The PDK used here is IHP SG13G2 with a modified .lib file: the timing, capacitance and power values were changed, while the .lef, .gds and wire RC files are unchanged. All results below are for the modified .lib, and differ from what the original PDK gives.

===== src/rtl/alu_cmd_queue_pkg.sv =====
// Shared types and constants for the ALU command front end: opcodes,
// operand/result widths, the queued command layout and the output-register state.
package alu_pkg;

    localparam int OP_W   = 4;
    localparam int OPND_W = 8;
    localparam int RES_W  = 16;
    localparam int CMD_W  = OP_W + 2 * OPND_W;

    localparam logic [OP_W-1:0] OP_ADD = 4'b0000;
    localparam logic [OP_W-1:0] OP_SUB = 4'b0001;
    localparam logic [OP_W-1:0] OP_MUL = 4'b0010;
    localparam logic [OP_W-1:0] OP_DIV = 4'b0011;
    localparam logic [OP_W-1:0] OP_MOD = 4'b0100;
    localparam logic [OP_W-1:0] OP_AND = 4'b0101;
    localparam logic [OP_W-1:0] OP_OR  = 4'b0110;
    localparam logic [OP_W-1:0] OP_XOR = 4'b0111;
    localparam logic [OP_W-1:0] OP_NOT = 4'b1000;
    localparam logic [OP_W-1:0] OP_SHL = 4'b1001;
    localparam logic [OP_W-1:0] OP_SHR = 4'b1010;
    localparam logic [OP_W-1:0] OP_ROL = 4'b1011;
    localparam logic [OP_W-1:0] OP_ROR = 4'b1100;
    localparam logic [OP_W-1:0] OP_LT  = 4'b1101;
    localparam logic [OP_W-1:0] OP_GT  = 4'b1110;
    localparam logic [OP_W-1:0] OP_EQ  = 4'b1111;

    typedef struct packed {
        logic [OP_W-1:0]   sel;
        logic [OPND_W-1:0] a;
        logic [OPND_W-1:0] b;
    } alu_cmd_t;

    typedef enum logic {
        OS_EMPTY = 1'b0,
        OS_FULL  = 1'b1
    } out_state_e;

    // The ALU result is meaningless for a zero divisor, so the front end overrides it.
    function automatic logic is_div_zero(input alu_cmd_t cmd);
        return (cmd.sel == OP_DIV) && (cmd.b == '0);
    endfunction

endpackage


===== src/rtl/alu_cmd_queue_if.sv =====
// Command, ALU and result signals of alu_cmd_queue. Handshakes: a transfer happens
// on a rising edge where valid && ready; valid holds its payload until taken.
interface alu_cmd_queue_if #(parameter int DEPTH = 4);

    logic                       in_valid;
    logic                       in_ready;
    logic [alu_pkg::OP_W-1:0]   in_sel;
    logic [alu_pkg::OPND_W-1:0] in_a;
    logic [alu_pkg::OPND_W-1:0] in_b;

    logic [alu_pkg::OP_W-1:0]   alu_sel;
    logic [alu_pkg::OPND_W-1:0] alu_a;
    logic [alu_pkg::OPND_W-1:0] alu_b;
    logic [alu_pkg::RES_W-1:0]  alu_result;

    logic                       out_valid;
    logic                       out_ready;
    logic [alu_pkg::RES_W-1:0]  out_result;
    logic                       out_dz;
    logic [alu_pkg::OP_W-1:0]   out_sel;

    logic [$clog2(DEPTH):0]     level;

    modport slave (
        input  in_valid, in_sel, in_a, in_b, alu_result, out_ready,
        output in_ready, alu_sel, alu_a, alu_b, out_valid, out_result, out_dz,
               out_sel, level
    );

    modport master (
        output in_valid, in_sel, in_a, in_b, alu_result, out_ready,
        input  in_ready, alu_sel, alu_a, alu_b, out_valid, out_result, out_dz,
               out_sel, level
    );

endinterface


===== src/rtl/alu_cmd_queue_fifo.sv =====
// Synchronous command FIFO; head reads as zero while empty so the ALU sees idle operands.
module alu_cmd_fifo
    import alu_pkg::*;
#(
    parameter int DEPTH = 4,
    parameter int W     = CMD_W
) (
    input  logic                   clk,
    input  logic                   rst,
    input  logic                   push_i,
    input  logic                   pop_i,
    input  logic [W-1:0]           wdata_i,
    output logic [W-1:0]           head_o,
    output logic [$clog2(DEPTH):0] level_o,
    output logic                   full_o,
    output logic                   empty_o
);

    localparam int PW = $clog2(DEPTH);
    localparam int LW = PW + 1;

    logic [W-1:0]  mem_q [DEPTH];
    logic [PW-1:0] wr_ptr_q, wr_ptr_d;
    logic [PW-1:0] rd_ptr_q, rd_ptr_d;
    logic [LW-1:0] level_q, level_d;
    logic          do_push, do_pop;

    assign full_o  = (level_q == LW'(DEPTH));
    assign empty_o = (level_q == '0);
    assign do_push = push_i && !full_o;
    assign do_pop  = pop_i && !empty_o;

    // Pointers wrap naturally because DEPTH is a power of two.
    always_comb begin
        wr_ptr_d = wr_ptr_q;
        rd_ptr_d = rd_ptr_q;
        level_d  = level_q;
        if (do_push) wr_ptr_d = wr_ptr_q + PW'(1);
        if (do_pop)  rd_ptr_d = rd_ptr_q + PW'(1);
        case ({do_push, do_pop})
            2'b10:   level_d = level_q + LW'(1);
            2'b01:   level_d = level_q - LW'(1);
            default: level_d = level_q;
        endcase
    end

    always_ff @(posedge clk or posedge rst) begin
        if (rst) begin
            wr_ptr_q <= '0;
            rd_ptr_q <= '0;
            level_q  <= '0;
        end else begin
            wr_ptr_q <= wr_ptr_d;
            rd_ptr_q <= rd_ptr_d;
            level_q  <= level_d;
        end
    end

    always_ff @(posedge clk) begin
        if (do_push) mem_q[wr_ptr_q] <= wdata_i;
    end

    assign head_o  = empty_o ? '0 : mem_q[rd_ptr_q];
    assign level_o = level_q;

endmodule


===== src/rtl/alu_cmd_queue.sv =====
// ALU command front end: buffers commands, drives the external ALU from the FIFO head
// and registers one result (with divide-by-zero flag) behind a valid/ready output.
module alu_cmd_queue
    import alu_pkg::*;
#(
    parameter int DEPTH = 4
) (
    input  logic              clk,
    input  logic              rst,
    alu_cmd_queue_if.slave    bus,
    output out_state_e        state_o
);

    localparam int LW = $clog2(DEPTH) + 1;

    alu_cmd_t         in_cmd;
    alu_cmd_t         head;
    logic [CMD_W-1:0] head_raw;
    logic [LW-1:0]    fifo_level;
    logic             fifo_full, fifo_empty;
    logic             push, issue;

    out_state_e       state_q, state_d;
    logic             out_valid;
    logic [RES_W-1:0] out_result_q, result_d;
    logic             out_dz_q, dz_d;
    logic [OP_W-1:0]  out_sel_q;

    assign in_cmd = '{sel: bus.in_sel, a: bus.in_a, b: bus.in_b};

    // in_ready comes only from registered occupancy: a full FIFO never accepts,
    // even when the head is being issued in the same cycle.
    assign bus.in_ready = !fifo_full;
    assign push         = bus.in_valid && !fifo_full;
    assign issue        = !fifo_empty && (!out_valid || bus.out_ready);

    alu_cmd_fifo #(.DEPTH(DEPTH), .W(CMD_W)) u_fifo (
        .clk     (clk),
        .rst     (rst),
        .push_i  (push),
        .pop_i   (issue),
        .wdata_i (in_cmd),
        .head_o  (head_raw),
        .level_o (fifo_level),
        .full_o  (fifo_full),
        .empty_o (fifo_empty)
    );

    assign head        = alu_cmd_t'(head_raw);
    assign bus.alu_sel = head.sel;
    assign bus.alu_a   = head.a;
    assign bus.alu_b   = head.b;
    assign bus.level   = fifo_level;

    always_comb begin
        result_d = bus.alu_result;
        dz_d     = 1'b0;
        if (is_div_zero(head)) begin
            result_d = '0;
            dz_d     = 1'b1;
        end
    end

    // Output register occupancy FSM.
    always_ff @(posedge clk or posedge rst) begin
        if (rst) state_q <= OS_EMPTY;
        else     state_q <= state_d;
    end

    always_comb begin
        state_d = state_q;
        case (state_q)
            OS_EMPTY: if (issue) state_d = OS_FULL;
            OS_FULL:  if (!issue && bus.out_ready) state_d = OS_EMPTY;
            default:  state_d = OS_EMPTY;
        endcase
    end

    always_comb begin
        out_valid = (state_q == OS_FULL);
    end

    always_ff @(posedge clk or posedge rst) begin
        if (rst) begin
            out_result_q <= '0;
            out_dz_q     <= 1'b0;
            out_sel_q    <= '0;
        end else if (issue) begin
            out_result_q <= result_d;
            out_dz_q     <= dz_d;
            out_sel_q    <= head.sel;
        end
    end

    assign bus.out_valid  = out_valid;
    assign bus.out_result = out_result_q;
    assign bus.out_dz     = out_dz_q;
    assign bus.out_sel    = out_sel_q;
    assign state_o        = state_q;

endmodule


===== src/flat_wrapper.sv =====
// flat-port wrapper written by rule: the top's interface ports become plain ports
module alu_cmd_queue_flat import alu_pkg::*;
#(
    parameter int DEPTH = 4
)
  (clk, rst, state_o, bus_in_valid, bus_in_sel, bus_in_a, bus_in_b, bus_alu_result, bus_out_ready, bus_in_ready, bus_alu_sel, bus_alu_a, bus_alu_b, bus_out_valid, bus_out_result, bus_out_dz, bus_out_sel, bus_level);
  alu_cmd_queue_if #(.DEPTH(DEPTH)) bus_i ();
  input  logic clk;
  input  logic rst;
  output out_state_e state_o;
  input wire logic [$bits(bus_i.in_valid)-1:0] bus_in_valid;
  input wire logic [$bits(bus_i.in_sel)-1:0] bus_in_sel;
  input wire logic [$bits(bus_i.in_a)-1:0] bus_in_a;
  input wire logic [$bits(bus_i.in_b)-1:0] bus_in_b;
  input wire logic [$bits(bus_i.alu_result)-1:0] bus_alu_result;
  input wire logic [$bits(bus_i.out_ready)-1:0] bus_out_ready;
  output wire logic [$bits(bus_i.in_ready)-1:0] bus_in_ready;
  output wire logic [$bits(bus_i.alu_sel)-1:0] bus_alu_sel;
  output wire logic [$bits(bus_i.alu_a)-1:0] bus_alu_a;
  output wire logic [$bits(bus_i.alu_b)-1:0] bus_alu_b;
  output wire logic [$bits(bus_i.out_valid)-1:0] bus_out_valid;
  output wire logic [$bits(bus_i.out_result)-1:0] bus_out_result;
  output wire logic [$bits(bus_i.out_dz)-1:0] bus_out_dz;
  output wire logic [$bits(bus_i.out_sel)-1:0] bus_out_sel;
  output wire logic [$bits(bus_i.level)-1:0] bus_level;
  assign bus_i.in_valid = bus_in_valid;
  assign bus_i.in_sel = bus_in_sel;
  assign bus_i.in_a = bus_in_a;
  assign bus_i.in_b = bus_in_b;
  assign bus_i.alu_result = bus_alu_result;
  assign bus_i.out_ready = bus_out_ready;
  assign bus_in_ready = bus_i.in_ready;
  assign bus_alu_sel = bus_i.alu_sel;
  assign bus_alu_a = bus_i.alu_a;
  assign bus_alu_b = bus_i.alu_b;
  assign bus_out_valid = bus_i.out_valid;
  assign bus_out_result = bus_i.out_result;
  assign bus_out_dz = bus_i.out_dz;
  assign bus_out_sel = bus_i.out_sel;
  assign bus_level = bus_i.level;
  alu_cmd_queue #(.DEPTH(DEPTH)) u_core (.clk(clk), .rst(rst), .bus(bus_i), .state_o(state_o));
endmodule

===== config.mk =====
export PLATFORM = ihp-sg13g2
export DESIGN_NAME = alu_cmd_queue_flat
export DESIGN_NICKNAME = d
export VERILOG_FILES = /design/src/rtl/alu_cmd_queue_pkg.sv /design/src/rtl/alu_cmd_queue_if.sv /design/src/rtl/alu_cmd_queue_fifo.sv /design/src/rtl/alu_cmd_queue.sv /design/src/flat_wrapper.sv
export SDC_FILE = /design/constraint.sdc
export NUM_CORES = 1
export LEC_CHECK = 0
export ABC_CLOCK_PERIOD_IN_PS = 1600
export BUFFER_PORTS_ARGS = -buffer_cell sg13g2_buf_4
export CORE_UTILIZATION = 50
export CTS_CLUSTER_SIZE = 8
export DETAILED_ROUTE_END_ITERATION = 6
export HOLD_SLACK_MARGIN = 0.02
export LIB_FILES = /design/modified/sg13g2_stdcell_typ_1p20V_25C.lib
export PLACE_DENSITY = 0.77
export SYNTH_ARGS = -nofsm -noshare
export SYNTH_HDL_FRONTEND = slang
export SYNTH_SLANG_ARGS = --single-unit
export TNS_END_PERCENT = 5

===== constraint.sdc =====
create_clock -name clk -period 1.6 [get_ports clk]
set_input_delay 0.16 -clock clk [delete_from_list [all_inputs] [get_ports clk]]
set_output_delay 0.16 -clock clk [all_outputs]
set_load 0.1 [all_outputs]

===== ihp-sg13g2_excerpts/config.mk =====
# Some lines of ihp-sg13g2/config.mk
# The design's config.mk overrides what is set with ?=.
export DONT_USE_CELLS += \
sg13g2_lgcp_1 \
sg13g2_sighold \
sg13g2_slgcp_1 \
sg13g2_dfrbp_2
export IO_PLACER_V ?= Metal2
export IO_PLACER_H ?= Metal3
export MIN_ROUTING_LAYER    ?= Metal2
export MAX_ROUTING_LAYER    ?= Metal5

===== ihp-sg13g2_excerpts/tech.lef =====
# Some lines of ihp-sg13g2/lef/sg13g2_tech.lef
LAYER Metal1
  TYPE ROUTING ;
  DIRECTION HORIZONTAL ;
  PITCH 0.42 ;
  WIDTH 0.16 ;
END Metal1
LAYER Metal2
  TYPE ROUTING ;
  DIRECTION VERTICAL ;
  PITCH 0.48 ;
  WIDTH 0.20 ;
END Metal2
LAYER Metal3
  TYPE ROUTING ;
  DIRECTION HORIZONTAL ;
  PITCH 0.42 ;
  WIDTH 0.20 ;
END Metal3
LAYER Metal4
  TYPE ROUTING ;
  DIRECTION VERTICAL ;
  PITCH 0.48 ;
  WIDTH 0.20 ;
END Metal4
LAYER Metal5
  TYPE ROUTING ;
  DIRECTION HORIZONTAL ;
  PITCH 0.42 ;
  WIDTH 0.20 ;
END Metal5
# Some lines of ihp-sg13g2/lef/sg13g2_stdcell.lef
SITE CoreSite
  CLASS CORE ;
  SIZE 0.48 BY 3.78 ;
END CoreSite

===== ihp-sg13g2_excerpts/setRC.tcl =====
# Some lines of ihp-sg13g2/setRC.tcl
# Resistance in kohm and capacitance in pF, per um of wire. Final timing uses extracted values instead.
set_layer_rc -layer Metal2 -resistance 2.53519E-03 -capacitance 1.69121E-04
set_layer_rc -layer Metal3 -resistance 1.54329E-03 -capacitance 1.82832E-04
set_layer_rc -layer Metal4 -resistance 6.31424E-04 -capacitance 1.66454E-04
set_layer_rc -layer Metal5 -resistance 6.84051E-04 -capacitance 8.57431E-05
set_wire_rc -signal -resistance 2.07259E-03 -capacitance 1.73072E-04
set_wire_rc -clock -resistance 2.48603E-03 -capacitance 1.44812E-04

===== ihp-sg13g2_excerpts/modified/cells.lib =====
/* modified .lib (not the original values) */
/* Excerpt of the modified library that the flow read. Cells: for some kinds of gate, the type with
   the most total area after synthesis (run 1). It also covers part of the worst setup path after
   layout (run 1). Delay tables are given for some arcs of that path, cut to the rows and columns
   near its slews and loads. Where several tables fit an arc's edges, the slowest sets its delay;
   tables that set no delay on this path are left out. Further tables are examples, with their first
   few index points only. Other cells, attributes and tables are omitted. */
/* /design/modified/sg13g2_stdcell_typ_1p20V_25C.lib (modified) */
library (sg13g2_stdcell_typ_1p20V_25C) {
  delay_model : table_lookup;
  capacitive_load_unit (1,pf);
  leakage_power_unit : "1pW";
  time_unit : "1ns";
  voltage_unit : "1V";
  nom_voltage : 1.2;
  power_lut_template (POWER_7x7ds1) {
    variable_1 : input_transition_time;
    variable_2 : total_output_net_capacitance;
  }
  lu_table_template (TIMING_DELAY_7x7ds1) {
    variable_1 : input_net_transition;
    variable_2 : total_output_net_capacitance;
  }
  power_lut_template (passive_POWER_7x1ds1) {
    variable_1 : input_transition_time;
  }
  cell (sg13g2_a21oi_2) {
    area : 14.5152;
    cell_leakage_power : 277.025;
    pin (Y) {
      direction : "output";
      function : "!((A1*A2)+B1)";
      timing () {
        related_pin : "A1";
        timing_sense : negative_unate;
        timing_type : combinational;
        cell_rise (TIMING_DELAY_7x7ds1) {
          index_1 ("0.0186, 0.0966, 0.174");
          index_2 ("0.001, 0.0468, 0.078");
          values ( \
            "0.0729985, 0.305269, 0.459993", \
            "0.115079, 0.360627, 0.516138", \
            "0.13721, 0.407016, 0.564483" \
          );
        }
      }
    }
    pin (A1) {
      direction : "input";
      capacitance : 0.00447604;
    }
    pin (A2) {
      direction : "input";
      capacitance : 0.00468182;
    }
    pin (B1) {
      direction : "input";
      capacitance : 0.00434288;
    }
  }
  cell (sg13g2_and4_1) {
    area : 14.5152;
    cell_leakage_power : 319.009;
    pin (X) {
      direction : "output";
      function : "(A*B*C*D)";
      timing () {
        related_pin : "A";
        timing_sense : positive_unate;
        timing_type : combinational;
        cell_rise (TIMING_DELAY_7x7ds1) {
          index_1 ("0.0186, 0.0966");
          index_2 ("0.001, 0.0234, 0.039");
          values ( \
            "0.111507, 0.192717, 0.237374", \
            "0.140983, 0.222865, 0.267442" \
          );
        }
      }
    }
    pin (A) {
      direction : "input";
      capacitance : 0.00158775;
    }
    pin (B) {
      direction : "input";
      capacitance : 0.00167218;
    }
    pin (C) {
      direction : "input";
      capacitance : 0.0016691;
    }
    pin (D) {
      direction : "input";
      capacitance : 0.00167443;
    }
  }
  cell (sg13g2_buf_16) {
    area : 45.36;
    cell_leakage_power : 2687.66;
    pin (X) {
      direction : "output";
      function : "A";
    }
    pin (A) {
      direction : "input";
      capacitance : 0.0127874;
    }
  }
  cell (sg13g2_buf_2) {
    area : 9.072;
    pin (X) {
      direction : "output";
      function : "A";
      timing () {
        related_pin : "A";
        timing_sense : positive_unate;
        timing_type : combinational;
        cell_fall (TIMING_DELAY_7x7ds1) {
          index_1 ("0.0186, 0.0966");
          index_2 ("0.001, 0.0468");
          values ( \
            "0.0744782, 0.149533", \
            "0.118741, 0.195382" \
          );
        }
      }
    }
    pin (A) {
      direction : "input";
      capacitance : 0.00196444;
    }
  }
  cell (sg13g2_buf_8) {
    area : 23.5872;
    pin (X) {
      direction : "output";
      function : "A";
      timing () {
        related_pin : "A";
        timing_sense : positive_unate;
        timing_type : combinational;
        cell_fall (TIMING_DELAY_7x7ds1) {
          index_1 ("0.0186, 0.0966");
          index_2 ("0.001, 0.1872");
          values ( \
            "0.0769098, 0.156872", \
            "0.122242, 0.20368" \
          );
        }
      }
    }
    pin (A) {
      direction : "input";
      capacitance : 0.00642433;
    }
  }
  cell (sg13g2_dfrbpq_1) {
    area : 48.9888;
    cell_leakage_power : 622.83;
    pin (Q) {
      direction : "output";
      function : "IQ";
    }
    pin (CLK) {
      direction : "input";
      capacitance : 0.00221574;
      internal_power () {
        rise_power (passive_POWER_7x1ds1) {
          index_1 ("0.0186, 0.0966, 0.174");
          values ( \
            "0.0150236, 0.0144983, 0.0145342" \
          );
        }
      }
    }
    pin (D) {
      direction : "input";
      capacitance : 0.0011357;
    }
    pin (RESET_B) {
      direction : "input";
      capacitance : 0.00406933;
    }
    ff (IQ,IQN) {
      clear : "RESET_B'";
      clocked_on : "CLK";
      next_state : "D";
    }
  }
  cell (sg13g2_dfrbpq_2) {
    area : 50.8032;
    pin (Q) {
      direction : "output";
      function : "IQ";
      timing () {
        related_pin : "CLK";
        timing_sense : non_unate;
        timing_type : rising_edge;
        cell_rise (TIMING_DELAY_7x7ds1) {
          index_1 ("0.0186, 0.0966, 0.174");
          index_2 ("0.001, 0.0468");
          values ( \
            "0.261267, 0.373222", \
            "0.319844, 0.431785", \
            "0.359915, 0.471831" \
          );
        }
      }
    }
    pin (CLK) {
      direction : "input";
      capacitance : 0.00222325;
    }
    pin (D) {
      direction : "input";
      capacitance : 0.00113862;
    }
    pin (RESET_B) {
      direction : "input";
      capacitance : 0.00410458;
    }
    ff (IQ,IQN) {
      clear : "RESET_B'";
      clocked_on : "CLK";
      next_state : "D";
    }
  }
  cell (sg13g2_inv_1) {
    area : 5.4432;
    cell_leakage_power : 108.366;
    pin (Y) {
      direction : "output";
      function : "!(A)";
      timing () {
        related_pin : "A";
        timing_sense : negative_unate;
        timing_type : combinational;
        cell_rise (TIMING_DELAY_7x7ds1) {
          index_1 ("0.0186, 0.0966");
          index_2 ("0.001, 0.0234, 0.039");
          values ( \
            "0.0281736, 0.116309, 0.175548", \
            "0.0545718, 0.174509, 0.236109" \
          );
        }
      }
    }
    pin (A) {
      direction : "input";
      capacitance : 0.00286745;
    }
  }
  cell (sg13g2_mux2_1) {
    area : 18.144;
    cell_leakage_power : 384.289;
    pin (X) {
      direction : "output";
      function : "(!S*A0)+(S*A1)";
      internal_power () {
        related_pin : "S";
        rise_power (POWER_7x7ds1) {
          index_1 ("0.0186, 0.0966, 0.174");
          index_2 ("0.001, 0.0234, 0.039");
          values ( \
            "0.011346, 0.0118217, 0.0118561", \
            "0.0112318, 0.0116834, 0.0117564", \
            "0.0111928, 0.0115559, 0.0116329" \
          );
        }
      }
    }
    pin (A0) {
      direction : "input";
      capacitance : 0.00247469;
    }
    pin (A1) {
      direction : "input";
      capacitance : 0.0025673;
    }
    pin (S) {
      direction : "input";
      capacitance : 0.00449478;
    }
  }
  cell (sg13g2_mux4_1) {
    area : 38.1024;
    pin (X) {
      direction : "output";
      function : "(A0*(!S0*!S1))+(A1*(S0*!S1))+(A2*(!S0*S1))+(A3*(S0*S1))";
      timing () {
        related_pin : "S0";
        timing_sense : negative_unate;
        timing_type : combinational;
        when : "(A2 * !A3 * S1)";
        cell_fall (TIMING_DELAY_7x7ds1) {
          index_1 ("0.0186, 0.0966, 0.174");
          index_2 ("0.001, 0.0234");
          values ( \
            "0.333168, 0.471582", \
            "0.400872, 0.539045", \
            "0.444061, 0.582084" \
          );
        }
      }
    }
    pin (A0) {
      direction : "input";
      capacitance : 0.00247634;
    }
    pin (A1) {
      direction : "input";
      capacitance : 0.00245617;
    }
    pin (A2) {
      direction : "input";
      capacitance : 0.00247513;
    }
    pin (A3) {
      direction : "input";
      capacitance : 0.0025301;
    }
    pin (S0) {
      direction : "input";
      capacitance : 0.00734141;
    }
    pin (S1) {
      direction : "input";
      capacitance : 0.00446606;
    }
  }
  cell (sg13g2_nand2_1) {
    area : 7.2576;
    cell_leakage_power : 94.2449;
    pin (Y) {
      direction : "output";
      function : "!(A*B)";
      timing () {
        related_pin : "A";
        timing_sense : negative_unate;
        timing_type : combinational;
        cell_rise (TIMING_DELAY_7x7ds1) {
          index_1 ("0.0186, 0.0966");
          index_2 ("0.001, 0.0234");
          values ( \
            "0.0261257, 0.0998893", \
            "0.0502614, 0.14894" \
          );
        }
      }
      internal_power () {
        related_pin : "B";
        rise_power (POWER_7x7ds1) {
          index_1 ("0.0186, 0.0966");
          index_2 ("0.001, 0.0234, 0.039");
          values ( \
            "0.0025895, 0.00278536, 0.0027526", \
            "0.00238699, 0.00260465, 0.00261155" \
          );
        }
      }
    }
    pin (A) {
      direction : "input";
      capacitance : 0.00227988;
    }
    pin (B) {
      direction : "input";
      capacitance : 0.00235271;
    }
  }
  cell (sg13g2_nor2b_1) {
    area : 9.072;
    cell_leakage_power : 151.099;
    pin (Y) {
      direction : "output";
      function : "!(A+!B_N)";
    }
    pin (A) {
      direction : "input";
      capacitance : 0.00257266;
    }
    pin (B_N) {
      direction : "input";
      capacitance : 0.00199402;
    }
  }
  cell (sg13g2_nor2b_2) {
    area : 12.7008;
    pin (Y) {
      direction : "output";
      function : "!(A+!B_N)";
      timing () {
        related_pin : "B_N";
        timing_sense : positive_unate;
        timing_type : combinational;
        cell_fall (TIMING_DELAY_7x7ds1) {
          index_1 ("0.0186, 0.0966");
          index_2 ("0.001, 0.0468");
          values ( \
            "0.081958, 0.151839", \
            "0.125003, 0.196112" \
          );
        }
      }
    }
    pin (A) {
      direction : "input";
      capacitance : 0.00499105;
    }
    pin (B_N) {
      direction : "input";
      capacitance : 0.00235881;
    }
  }
  cell (sg13g2_o21ai_1) {
    area : 9.072;
    cell_leakage_power : 215.288;
    pin (Y) {
      direction : "output";
      function : "!((A1+A2)*B1)";
      timing () {
        related_pin : "A1";
        timing_sense : negative_unate;
        timing_type : combinational;
        cell_rise (TIMING_DELAY_7x7ds1) {
          index_1 ("0.0186, 0.0966, 0.174");
          index_2 ("0.001, 0.0234");
          values ( \
            "0.0748625, 0.250462", \
            "0.10679, 0.286756", \
            "0.12755, 0.317817" \
          );
        }
      }
    }
    pin (A1) {
      direction : "input";
      capacitance : 0.00323669;
    }
    pin (A2) {
      direction : "input";
      capacitance : 0.00320698;
    }
    pin (B1) {
      direction : "input";
      capacitance : 0.00308124;
    }
  }
  cell (sg13g2_or2_1) {
    area : 9.072;
    cell_leakage_power : 191.875;
    pin (X) {
      direction : "output";
      function : "(A+B)";
      timing () {
        related_pin : "A";
        timing_sense : positive_unate;
        timing_type : combinational;
        cell_rise (TIMING_DELAY_7x7ds1) {
          index_1 ("0.0186, 0.0966");
          index_2 ("0.001, 0.0234, 0.039");
          values ( \
            "0.0738404, 0.160267, 0.217164", \
            "0.122525, 0.209637, 0.266603" \
          );
        }
      }
    }
    pin (A) {
      direction : "input";
      capacitance : 0.00172812;
    }
    pin (B) {
      direction : "input";
      capacitance : 0.00160798;
    }
  }
  cell (sg13g2_tiehi) {
    area : 7.2576;
    cell_leakage_power : 106.842;
    pin (L_HI) {
      direction : "output";
      function : "1";
    }
  }
  cell (sg13g2_xnor2_1) {
    area : 14.5152;
    cell_leakage_power : 212.296;
    pin (Y) {
      direction : "output";
      function : "!(A^B)";
      timing () {
        related_pin : "A";
        timing_sense : non_unate;
        timing_type : combinational;
        cell_rise (TIMING_DELAY_7x7ds1) {
          index_1 ("0.0186, 0.0966");
          index_2 ("0.001, 0.0234, 0.039");
          values ( \
            "0.069083, 0.236747, 0.350961", \
            "0.104061, 0.2776, 0.392276" \
          );
        }
      }
    }
    pin (A) {
      direction : "input";
      capacitance : 0.00556557;
    }
    pin (B) {
      direction : "input";
      capacitance : 0.00503743;
    }
  }
}

(results with the modified .lib)
### Use of the excerpt's cells after synthesis (run 1)

Instances and area:

| cell | number | area (um^2) |
|---|---|---|
| dfrbpq_1 | 109 | 5339.8 |
| mux2_1 | 84 | 1524.1 |
| mux4_1 | 20 | 762.0 |
| nand2_1 | 35 | 254.0 |
| buf_16 | 5 | 226.8 |
| nor2b_1 | 22 | 199.6 |
| a21oi_2 | 11 | 159.7 |
| buf_8 | 6 | 141.5 |
| xnor2_1 | 5 | 72.6 |
| buf_2 | 7 | 63.5 |
| o21ai_1 | 2 | 18.1 |
| or2_1 | 2 | 18.1 |
| inv_1 | 3 | 16.3 |
| and4_1 | 1 | 14.5 |
| tiehi | 1 | 7.3 |
| other types (15) | 40 | 417.3 |
| all cells | 353 | 9235.3 |

### Slew, load and delay along the final worst setup path (run 1)

Loads are pin plus wire capacitance. Wire resistance can move a delay away from a plain table lookup.

| start of the path | value |
|---|---|
| path kind | flip-flop to output port |
| clock arrival at the launching flip-flop | 0.3712 ns |

Arcs:

| cell | timing arc | transitions | wire delay to the input (ns) | input slew (ns) | fanout | load capacitance (pF) | cell delay (ns) | output arrival (ns) |
|---|---|---|---|---|---|---|---|---|
| dfrbpq_2 | CLK to Q | rise to rise | 0.0000 | 0.0412 | 5 | 0.0332 | 0.3567 | 0.7279 |
| buf_8 | A to X | rise to rise | 0.0002 | 0.1218 | 4 | 0.0277 | 0.1371 | 0.8652 |
| buf_8 | A to X | rise to rise | 0.0002 | 0.0382 | 2 | 0.0220 | 0.0897 | 0.9551 |
| mux4_1 | S0 to X | rise to fall | 0.0003 | 0.0304 | 2 | 0.0083 | 0.3882 | 1.3435 |
| buf_2 | A to X | fall to fall | 0.0001 | 0.0902 | 2 | 0.0100 | 0.1300 | 1.4737 |
| nor2b_2 | B_N to Y | fall to fall | 0.0002 | 0.0365 | 1 | 0.0083 | 0.1030 | 1.5768 |
| buf_8 | A to X | fall to fall | 0.0001 | 0.0486 | 1 | 0.1028 | 0.1371 | 1.7140 |

| at the end point | value |
|---|---|
| arrival | 1.7158 ns |
| required time | 1.4400 ns |
| path slack | -0.2758 ns |

(results with the modified .lib)
==> results of run 1 <==
routing by layer:
metal,wire (um),part of all wire (%),up-vias
Metal5,0,0,-
Metal4,202,1.2,0
Metal3,7370,44,29
Metal2,9360,55,1540
Metal1,-,-,1777
Yosys cell counts:
| master | number | area (um2) |
|---|---|---|
| inv_1 | 3 | 16.3 |
| buf_2 | 7 | 63.5 |
| xor2_1 | 2 | 29.0 |
| buf_8 | 6 | 142 |
| and4_1 | 1 | 14.5 |
| o21ai_1 | 2 | 18.1 |
| nor3_1 | 1 | 9.07 |
| buf_16 | 5 | 227 |
| nand3b_1 | 1 | 12.7 |
| buf_4 | 5 | 72.6 |
| nor2_2 | 2 | 21.8 |
| a21o_1 | 1 | 12.7 |
| buf_1 | 8 | 58.1 |
| tiehi | 1 | 7.26 |
| mux2_1 | 84 | 1520 |
| nor4_1 | 2 | 21.8 |
| nor2_1 | 3 | 21.8 |
| xnor2_1 | 5 | 72.6 |
| a21oi_1 | 6 | 54.4 |
| nor4_2 | 1 | 21.8 |
| nor3_2 | 1 | 16.3 |
| dfrbpq_1 | 109 | 5340 |
| nand3_1 | 3 | 27.2 |
| a21oi_2 | 11 | 160 |
| nor2b_1 | 22 | 200 |
| nand2_1 | 35 | 254 |
| or2_1 | 2 | 18.1 |
| nand2_2 | 1 | 10.9 |
| mux4_1 | 20 | 762 |
| nand2b_1 | 3 | 27.2 |
stage by stage:
step	util, %	hold WS (ns)	std cells
3_5_place_dp	62.1	0.410	558
3_3_place_gp	62.1	0.405	558
5_1_grt	70.4	0.0325	617
6_report	70.4	0.0443	617
4_1_cts	68.3	0.0204	607
2_1_floorplan	-	0.315	432
worst paths after layout:
path | endpoint | slack (ns) | depth (start not counted)
worst max-delay path | bus_alu_sel[3] | -0.28 | 6
worst min register to register | u_core.bus.out_result[13]$_DFFE_PP0P_ | 0.47 | 2
worst min-delay path | u_core.bus.out_result[2]$_DFFE_PP0P_ | 0.04 | 3
min in group asynchronous | u_core.bus.out_sel[3]$_DFFE_PP0P_ | 0.25 | 2
worst max register to register | u_core.bus.out_dz$_DFFE_PP0P_ | -0.27 | 7
max in group asynchronous | u_core.u_fifo.wr_ptr_q[0]$_DFFE_PP0P_ | 0.98 | 3
state kept, by name, summed over array words and instances, names as in the netlist:
signal,cells
u_core.u_fifo.rd_ptr_q,2
u_core.u_fifo.level_o,3
u_core.u_fifo.wr_ptr_q,2
u_core.u_fifo.mem_q,80
u_core.bus.out_result,16
u_core.bus.out_sel,4
u_core.bus.out_valid,1
u_core.bus.out_dz,1
worst register-to-register path: cells and delay by family, from the launching register on:
| family | cells | stage delay (ns) |
|---|---|---|
| simple gates | 2 | 0.47 |
| buf+inv | 3 | 0.36 |
| mux | 1 | 0.39 |
| compound gates | 1 | 0.11 |
| flops | 1 | 0.36 |
cells by family (layout without fill, tap and decap cells):
group,count (synthesis),in the layout
mux,104,104
simple gates,78,78
other cells,1,80
compound gates,20,20
buf+inv,34,219
xor+xnor,7,7
flops,109,109
final cells by class:
| type | count | area [um2] |
|---|---|---|
| flip-flops and latches | 109 | 5350 |
| fillers | 742 | 5290 |
| inverters | 3 | 16.3 |
| repair buffers | 184 | 2740 |
| tie cells | 80 | 581 |
| multi-input cells | 209 | 3420 |
| clock buffers | 32 | 506 |
repair_timing:
item	CTS	global route
setup buffers	5	7
pin swaps	3	2
hold endpoints to repair	12	3
hold buffers	12	3
endpoints found under the setup margin	87	108
gates resized for setup	56	39
==> qor.yml, run 1 <==
cts:
  cts_root_buf: "buf_4"
  clk_latency_ns: 0.38
  numCtsBuffers: 17
  tritoncts: "built"
  h-tree-depth: 4
  numClockSinks: 109
  clockBufferDepth: 2
  path_clk_slew_ns: 0.04
grt:
  antenna_found_initial: 0
  grt_use_total_pct: 7.74
  grt_pass1_vias: 3686
  use_metal4_pct: 0.0313
  metal3_usage_pct: 12.4
  grt_overflow_total: 0
  use_metal2_pct: 19.2
  grt_start_max_net_pins: 17
  grt-busiest-layer: "Metal2"
  grt_pass1_wl_mm: 25.4
detailed_routing:
  routed-via-count: 3346
  viasPerCell: 5.42
  drtAntennaViolNets: 0
  wire_per_inst_um: 27.4
  drtIter0Drc: 135
  dr.pass1.iters: 4
  route.detailed.drc: 0
  drt_wl_total_mm: 16.9
critical_path:
  critical_path_class: "register to output pin"
  cpMaxStageDelayCell: "mux4_1"
  startpoint: "u_core.u_fifo.rd_ptr_q[0]$_DFFE_PP0P_"
  reg2reg_from: "u_core.u_fifo.rd_ptr_q[0]$_DFFE_PP0P_"
  worstPathArrival_ns: 1.72
  cp_max_fo: 5
  cp_top_family: "buffers and inverters"
  cp_cell_sequence: "buf_8, buf_8, mux4_1, buf_2, nor2b_2, buf_8"
  path_common_cell: "buf_8"
  end_kind: "output pin"
  start_kind: "register"
  cp.required_ns: 1.44
  path_buf_inv: 4
  critPathMaxStageDelay_ns: 0.39
sta:
  timing.final.crit_share_pct: 117
  maxSlewHeadroom_pct: 89.8
  hold_violations: 0
  setup_viol: 40
  clock.fmax_mhz: 533
  tns_ns: -7.68
  layout_min_cycle_time_ns: 1.88
  slew_violations: 0
  drv_fanout: 1
  setup_ws_ns: -0.276
  worst_pin_slew_ns: 0.255
  rsz0062_at_grt: "true"
  fin_skew_ns: 0.00813
cells_and_area:
  syn2layout_area_growth_pct: 36.6
  num-nets-final: 644
  layout-drive-gt1-share_pct: 31.8
  fin_area_mm2: 0.0126
  final_cell_mix: "104 x dfrbpq_1, 84 x mux2_1, 80 x tiehi"
  diodes: 0
  final_common_cell: "dfrbpq_1"
placed_design:
  portBuffers: 86
  dpl-instance-area_mm2: 0.0111
  place_ws_ns: -0.299
  gp_congestion: 0.479
  dp_hpwl_mm: 12.7
synth:
  postSynthCellCount: 353
  ys_warn_count: 1
  synth_comb_area_leader: "multiplexers"
  synth_simple_gate_area_share_pct: 7.33
  ys_types: 30
  synth_area_mm2: 0.00924
  avgSynthCellArea_um2: 26.2
  synth_mux_area_share_pct: 24.8
  synth_xor_area_share_pct: 1.10
  ys_seq_elements: 109
  synth-compound-area-share_pct: 2.65
  ys_seq_area_share_pct: 57.8
hold_path:
  worstHoldStart: "bus_alu_result[2]"
  min_path_type: "input pin to register"
floorplan:
  io_pins: 87
  fp.dieW_um: 171
  fp.dieArea_mm2: 0.0292
  rows: 35
  start_util_pct: 51.6
  die_y_um: 171
  n_tap_cell: 0
  core_area_mm2: 0.0179
status:
  violations: "fanout limit, setup timing"
  outcome: "finished, violations left"
job:
  drv_cap: 0
Power of run 1 is left out: the tool's default activity adds up to more than one toggle a clock period on the data nets, which glitch-free logic cannot reach.
==> run 2: changes to the inputs <==
--- a/config.mk
+++ b/config.mk
@@ -6,14 +6,15 @@
 export NUM_CORES = 1
 export LEC_CHECK = 0
 export ABC_CLOCK_PERIOD_IN_PS = 1600
-export BUFFER_PORTS_ARGS = -buffer_cell sg13g2_buf_4
 export CORE_UTILIZATION = 50
 export CTS_CLUSTER_SIZE = 8
 export DETAILED_ROUTE_END_ITERATION = 6
+export DONT_BUFFER_PORTS = 1
 export HOLD_SLACK_MARGIN = 0.02
 export LIB_FILES = /design/modified/sg13g2_stdcell_typ_1p20V_25C.lib
-export PLACE_DENSITY = 0.77
+export PLACE_DENSITY = 0.71
+export RECOVER_POWER = 25
 export SYNTH_ARGS = -nofsm -noshare
 export SYNTH_HDL_FRONTEND = slang
 export SYNTH_SLANG_ARGS = --single-unit
-export TNS_END_PERCENT = 5
+export TNS_END_PERCENT = 10
(results with the modified .lib)
==> run 2 against run 1 <==
  * The run still ends with fanout limit, setup timing unresolved
  * Non-clock buffer count rose by 7
  * Core utilization down 0.92 points
  * Via count is 0.54% higher
  * Wire length is 4.6% lower
  * Final cell count is 0.97% higher
  * Global-route usage barely moved
  * Largest cell class unchanged
==> qor.yml, run 2 (synthesis results as in run 1) <==
status:
  outcome: "finished, violations left"
  violations: "fanout limit, setup timing"
sta:
  setup_viol: 51  # +28%
  setup_ws_ns: -0.328  # -0.0523 ns
  fin_skew_ns: 0.00518  # -0.00295 ns
  timing.final.crit_share_pct: 121  # +3.3 points
  tns_ns: -9.45  # -1.77 ns
  worst_pin_slew_ns: 0.528  # +0.273 ns
  hold_violations: 0  # unchanged
  maxSlewHeadroom_pct: 79.0  # -11 points
  drv_fanout: 1  # unchanged
  layout_min_cycle_time_ns: 1.93  # +0.0523 ns
  clock.fmax_mhz: 519  # -2.7%
  rsz0062_at_grt: "true"
  slew_violations: 0  # unchanged
detailed_routing:
  drtIter0Drc: 139  # +3.0%
  drt_wl_total_mm: 16.2  # -4.6%
  routed-via-count: 3364  # +0.54%
  dr.pass1.iters: 4  # unchanged
  route.detailed.drc: 0  # unchanged
  viasPerCell: 5.40  # -0.43%
  drtAntennaViolNets: 0  # unchanged
  wire_per_inst_um: 25.9  # -5.5%
cts:
  tritoncts: "built"
  cts_root_buf: "buf_4"
  numClockSinks: 109  # unchanged
  clockBufferDepth: 2  # unchanged
  clk_latency_ns: 0.38  # about the same
  path_clk_slew_ns: 0.04  # about the same
  h-tree-depth: 4  # unchanged
  numCtsBuffers: 17  # unchanged
critical_path:
  ff2ff_setup_slack_ns: -0.33  # -0.06 ns
  cp_max_fo: 6  # +1
  path_common_cell: "buf_8"
  cp.required_ns: 1.79  # +0.35 ns
  end_kind: "register"
  r2r_end: "u_core.bus.out_dz$_DFFE_PP0P_"
  cpMaxStageDelayCell: "mux4_1"
  reg2reg_depth: 8  # +1
  cp_top_family: "buffers and inverters"
  critical_path_class: "register to register"
  reg2reg_from: "u_core.u_fifo.rd_ptr_q[0]$_DFFE_PP0P_"
  worstPathArrival_ns: 2.12  # +0.40 ns
  path_buf_inv: 4  # unchanged
  cp_cell_sequence: "buf_8, buf_2, mux4_1, buf_1, nor4_1, and4_2, buf_8, a21o_1"
  critPathMaxStageDelay_ns: 0.37  # -0.02 ns
  start_kind: "register"
placed_design:
  dp_hpwl_mm: 12.0  # -5.5%
  place_ws_ns: -0.420  # -0.121 ns
  dp_cells: 529  # -5.2%
  portBuffers: 0  # -100%
  gp_congestion: 0.467  # -2.4%
floorplan:
  rows: 35  # unchanged
  die_y_um: 171  # unchanged
  core_area_mm2: 0.0179  # unchanged
  io_pins: 87  # unchanged
  start_util_pct: 51.6  # unchanged
  fp.dieW_um: 171  # unchanged
  fp.dieArea_mm2: 0.0292  # unchanged
  n_tap_cell: 0  # unchanged
hold_path:
  worstHoldStart: "bus_in_valid"
  hold-path-endpoint: "u_core.u_fifo.wr_ptr_q[0]$_DFFE_PP0P_"
  min_path_type: "input pin to register"
  hold-path-cell-count: 3  # unchanged
cells_and_area:
  layout-drive-gt1-share_pct: 22.5  # -9.3 points
  instances_no_fill: 623  # +0.97%
  nFillCells: 752  # +1.3%
  largest_register: "u_core.u_fifo.mem_q"
  final_common_cell: "dfrbpq_1"
  final_cell_mix: "104 x dfrbpq_1, 88 x buf_1, 84 x mux2_1"
  syn2layout_area_growth_pct: 34.8
  diodes: 0  # unchanged
  num-nets-final: 651  # +1.1%
  largest_reg_flops: 80  # unchanged
grt:
  grt_pass1_vias: 3654  # -0.87%
  grt_start_max_net_pins: 17  # unchanged
  antenna_found_initial: 0  # unchanged
  grt_overflow_total: 0  # unchanged
  grt_use_total_pct: 7.72  # -0.027 points
  grt_pass1_wl_mm: 25.4  # +0.28%
job:
  drv_cap: 0  # unchanged
-- run 2: changes by cell type in the layout (fill, tap and decap cells not counted), moves of 5 or more --
cell and change:
dlygate4sd3_1 +24, a21oi_2 -5, buf_4 -67, buf_2 +11, a21oi_1 +5, buf_1 +34
-- run 2: metrics by stage --
step	cell area, um2	utilization [%]	hold slack [ns]
floorplan	9910	-	0.315
global placement	10300	57.7	0.327
detailed placement	10300	57.7	0.339
CTS	12100	67.5	0.0282
global route	12500	69.5	0.0723
finish	12500	69.5	0.0807
-- run 2: worst max path at each step --
stage / slack (ns) / depth (start not counted) / endpoint / from
2_1_floorplan: -0.27 / 7 / u_core.bus.out_result[0]$_DFFE_PP0P_ / u_core.u_fifo.rd_ptr_q[0]$_DFFE_PP0P_
3_3_place_gp: -0.37 / 7 / u_core.bus.out_result[14]$_DFFE_PP0P_ / u_core.u_fifo.rd_ptr_q[0]$_DFFE_PP0P_
3_5_place_dp: -0.42 / 7 / u_core.bus.out_result[9]$_DFFE_PP0P_ / u_core.u_fifo.rd_ptr_q[0]$_DFFE_PP0P_
4_1_cts: -0.26 / 6 / bus_alu_sel[3] / u_core.u_fifo.rd_ptr_q[0]$_DFFE_PP0P_
5_1_grt: -0.40 / 8 / u_core.bus.out_dz$_DFFE_PP0P_ / u_core.u_fifo.rd_ptr_q[0]$_DFFE_PP0P_
6_report: -0.33 / 8 / u_core.bus.out_dz$_DFFE_PP0P_ / u_core.u_fifo.rd_ptr_q[0]$_DFFE_PP0P_
-- run 2: layout make-up --
cell class | instances | area (um2) | area share [%]
tie | 80 | 581 | 4.66
clock buffer | 31 | 499 | 4.01
multi-input combinational | 209 | 3400 | 27.3
sequential | 109 | 5350 | 43.0
inverter | 3 | 18.1 | 0.146
timing repair buffer | 191 | 2610 | 20.9
-- run 2: repair_timing --
item                                    in CTS  in global routing
hold buffers                                38                  1
setup buffers                                8                 17
pin swaps                                    2                  5
resized for setup                           92                 33
hold endpoints to repair                    96                  1
endpoints found under the setup margin     103                115
-- run 2: worst reg2reg max path, stage by stage (launching register included) --
cell and delay, ns:
dfrbpq_2 0.34, buf_8 0.14, buf_2 0.11, mux4_1 0.37, buf_1 0.11, nor4_1 0.16, and4_2 0.28, buf_8 0.12
a21o_1 0.10
-- run 2: layer usage --
metal | up-vias | wire (um) | track usage (%)
Metal1 | 1798 | - | -
Metal5 | - | 0 | 0
Metal3 | 40 | 6970 | 12.1
Metal2 | 1526 | 8930 | 19.6
Metal4 | 0 | 253 | 0
Power of run 2 is left out for the same reason.
==> run 3: changes to the inputs <==
--- a/config.mk
+++ b/config.mk
@@ -5,6 +5,7 @@
 export SDC_FILE = /design/constraint.sdc
 export NUM_CORES = 1
 export LEC_CHECK = 0
+export ABC_AREA = 1
 export ABC_CLOCK_PERIOD_IN_PS = 1600
 export CORE_UTILIZATION = 50
 export CTS_CLUSTER_SIZE = 8
(results with the modified .lib)
==> run 3 against run 2 <==
  * The run still ends with fanout limit, setup timing unresolved
  * Wire length grew 27%
  * Area after synthesis is 6.5% higher
  * Sequential share of layout area shrank 2.5 points
  * Count of clock-buffer cells in the layout up 1
  * Cell area is 6.1% higher
  * Worst setup slack improved by 0.23 ns
  * Via count up 39%
  * First-iteration DRC count rose by 79%
  * Maximum frequency grew 14%
  * Global-route usage up 1.2 points
  * Clock skew down 0.00060 ns
  * Core utilization is essentially flat
  * Largest cell class unchanged
==> qor.yml, run 3 <==
critical_path:
  r2r_end: "u_core.bus.out_result[4]$_DFFE_PP0P_"
  cp_max_fo: 8  # +2
  endpoint: "bus_alu_b[7]"
  end_kind: "output pin"
  path_common_cell: "buf_8"
  cpMaxStageDelayCell: "dfrbpq_2"
  worstPathArrival_ns: 1.53  # -0.59 ns
  reg2reg_from: "u_core.u_fifo.rd_ptr_q[0]$_DFFE_PP0P_"
  cp_cell_sequence: "buf_8, inv_8, buf_8, nand2b_1, nand3_1, nand2_1, nand2_2, buf_2, inv_2, buf_8"
  path_depth: 10  # +2
  critical_path_class: "register to output pin"
  critPathMaxStageDelay_ns: 0.33  # -0.04 ns
  path_buf_inv: 6  # +2
  cp.required_ns: 1.44  # -0.35 ns
  startpoint: "u_core.u_fifo.rd_ptr_q[0]$_DFFE_PP0P_"
  cp_top_family: "buffers and inverters"
  ff2ff_setup_slack_ns: -0.07  # +0.26 ns
  start_kind: "register"
  reg2reg_depth: 14  # +6
cells_and_area:
  final_cell_mix: "135 x nand2_1, 111 x buf_1, 104 x dfrbpq_1"
  area.sequential_mm2: 0.00535  # unchanged
  multi_input_area_mm2: 0.00386  # +14%
  final_core_util_pct: 69.5  # about the same
  nFillCells: 872  # +16%
  layout-drive-gt1-share_pct: 23.2  # +0.77 points
  fin_area_mm2: 0.0132  # +6.1%
  largest_register: "u_core.u_fifo.mem_q"
  largest_reg_flops: 80  # unchanged
  syn2layout_area_growth_pct: 34.3
  diodes: 0  # unchanged
  num-nets-final: 892  # +37%
  final_common_cell: "nand2_1"
sta:
  layout_min_cycle_time_ns: 1.69  # -0.234 ns
  timing.final.crit_share_pct: 106  # -15 points
  hold_violations: 0  # unchanged
  drv_fanout: 1  # unchanged
  fin_skew_ns: 0.00458  # -0.000602 ns
  worst_pin_slew_ns: 0.566  # +0.0385 ns
  setup_viol: 36  # -29%
  setup_ws_ns: -0.0944  # +0.234 ns
  clock.fmax_mhz: 590  # +14%
  rsz0062_at_grt: "true"
  tns_ns: -1.95  # +7.50 ns
  maxSlewHeadroom_pct: 77.4  # -1.5 points
  slew_violations: 0  # unchanged
detailed_routing:
  wire_per_inst_um: 23.8  # -8.4%
  dr_wl_metal3_mm: 8.65  # +24%
  drtAntennaViolNets: 0  # unchanged
  dr.pass1.iters: 4  # unchanged
  routed-via-count: 4685  # +39%
  drt_wl_total_mm: 20.5  # +27%
  metal2_length_mm: 11.3  # +27%
  dr_wl_metal4_um: 579  # +130%
  drtIter0Drc: 249  # +79%
  route.detailed.drc: 0  # unchanged
  viasPerCell: 5.42  # +0.31%
placed_design:
  dp_hpwl_mm: 15.1  # +25%
  dpl-instance-area_mm2: 0.0111  # +7.1%
  gp_congestion: 0.501  # +7.3%
  place_ws_ns: -0.108  # +0.312 ns
  portBuffers: 0  # unchanged
status:
  outcome: "finished, violations left"
  violations: "fanout limit, setup timing"
grt:
  grt-busiest-layer: "Metal2"
  grt_start_max_net_pins: 17  # unchanged
  grt_pass1_wl_mm: 31.5  # +24%
  grt_overflow_total: 0  # unchanged
  antenna_found_initial: 0  # unchanged
  metal3_usage_pct: 13.4  # +1.3 points
  grt_pass1_vias: 4782  # +31%
  use_metal2_pct: 23.4  # +3.9 points
  grt_use_total_pct: 8.91  # +1.2 points
  use_metal4_pct: 0  # unchanged
floorplan:
  n_tap_cell: 0  # unchanged
  die_y_um: 175  # +2.5%
  core_area_mm2: 0.0190  # +6.1%
  start_util_pct: 51.7  # +0.17 points
  io_pins: 87  # unchanged
  fp.dieW_um: 175  # +2.5%
  fp.dieArea_mm2: 0.0307  # +5.1%
  rows: 36  # +2.9%
power_and_ir_drop:
  intPower_mw: 11.9
  power.leakage_nw: 820
  p_clk_share_pct: 12.7
  pwr-share-seq_pct: 43.6
  vdd_drop_max_uv: 24000
  total_power_mw: 17.7
  swShare_pct: 32.4
  comb_power_share_pct: 43.7
  power_density_mw_per_mm2: 1340
  p_sw_mw: 5.72
job:
  drv_cap: 0  # unchanged
synth:
  synth_area_mm2: 0.00983  # +6.5%
  synth_top_cell_by_area: "dfrbpq_1"
  synth.area.top_cells: "dfrbpq_1 54%, nand2_1 13%, o21ai_1 8.9%, nand2_2 3.1%, inv_1 2.7%"
  ys_warn_count: 1  # unchanged
  yosysMostFrequentCell: "nand2_1"
  synth_top_area_share_pct: 54.3  # -3.5 points
  avgSynthCellArea_um2: 15.9  # -39%
  ys_types: 24  # -20%
  ys_seq_area_share_pct: 54.3  # -3.5 points
  synthTopCellsByCount: "174 x nand2_1, 109 x dfrbpq_1, 97 x o21ai_1, 49 x inv_1, 28 x nand2_2"
  ys.flop_type: "dfrbpq_1"
  ys_seq_elements: 109  # unchanged
  postSynthCellCount: 619  # +75%
cts:
  tritoncts: "built"
  clk_latency_ns: 0.33  # -0.05 ns
  clockBufferDepth: 2  # unchanged
  numClockSinks: 109  # unchanged
  path_clk_slew_ns: 0.04  # about the same
  numCtsBuffers: 17  # unchanged
  h-tree-depth: 4  # unchanged
  cts_root_buf: "buf_8"
hold_path:
  worstHoldStart: "bus_alu_result[2]"
  min_path_type: "input pin to register"
run 3: changes by cell type in the layout (fill, tap and decap cells not counted), sizes merged, moves of 3 or more:
cell and change:
nor2b -5, nand3 +24, mux4 -20, nand2b +10, nor4 -3, mux2 -76
buf +13, nand2 +166, inv +49, dlygate4sd3 -28, o21ai +95, nor2 +24
run 3: worst min-delay path by stage:
stage / to / slack [ns] / depth (start not counted)
2_1_floorplan: u_core.bus.out_valid$_DFF_PP0_ / 0.27 / 1
3_3_place_gp: u_core.bus.out_valid$_DFF_PP0_ / 0.27 / 1
3_5_place_dp: u_core.bus.out_valid$_DFF_PP0_ / 0.27 / 1
4_1_cts: u_core.bus.out_result[2]$_DFFE_PP0P_ / 0.02 / 3
5_1_grt: u_core.bus.out_result[8]$_DFFE_PP0P_ / 0.02 / 3
6_report: u_core.bus.out_result[2]$_DFFE_PP0P_ / 0.04 / 3
run 3: metal layers:
layer / vias up / part of all wire, %
Metal4: 4 / 2.8
Metal2: 2143 / 55
Metal1: 2443 / -
Metal5: - / 0.049
Metal3: 95 / 42
run 3: cells by family after synthesis:
group                     after synthesis  share of synthesized area, %
xor gates and xnor gates                5                         0.738
DFF                                   109                          54.3
and+or+nand+nor                       291                          23.8
AOI/OAI and AO/OA                     113                          10.4
other                                   1                        0.0738
buffers and inverters                  92                          9.23
muxes                                   8                          1.48
run 3: per-stage QoR:
step                std cells  hold WS, ns
floorplan                 698        0.270
finish                    865       0.0387
CTS                       856       0.0211
detailed placement        811        0.274
global route              865       0.0227
global placement          811        0.275
run 3: cell type report:
cell class / instances / share of cell area (%)
clock buffer: 32 / 6.54
inverter: 52 / 2.60
multi-input combinational: 417 / 29.2
sequential: 109 / 40.5
tie: 80 / 4.40
timing repair buffer: 175 / 16.7
run 3: power groups by stage:
| stage | clock, mW | combinational, mW | sequential, mW |
|---|---|---|---|
| finish | 2.24 | 7.72 | 7.70 |
| global route | 2.37 | 8.20 | 7.79 |
| CTS | 2.27 | 7.14 | 7.70 |
| detailed placement | 0 | 6.07 | 7.73 |
| global placement | 0 | 5.93 | 7.70 |
| floorplan | 0 | 4.22 | 8.39 |
run 3: what timing repair did:
action | 4_1_cts | 5_1_grt
gates cloned | 0 | 0
hold endpoints to repair | 9 | 2
hold buffers | 9 | 2
pin swaps | 8 | 12
setup buffers | 4 | 8
gates resized for setup | 91 | 77
setup endpoints to repair | 60 | 108
run 3: worst reg2reg max path, stage by stage (launching register included):
cell,delay (ns)
dfrbpq_2,0.32
buf_8,0.12
inv_8,0.05
buf_8,0.09
nand2_2,0.04
nand3_1,0.07
nand2_2,0.09
nor2_2,0.11
nand2_2,0.07
nor2_2,0.07
nand3_1,0.12
buf_8,0.13
buf_8,0.09
nand2_1,0.04
nand2_1,0.06
Note: power is estimated with default switching activity, not from simulation.
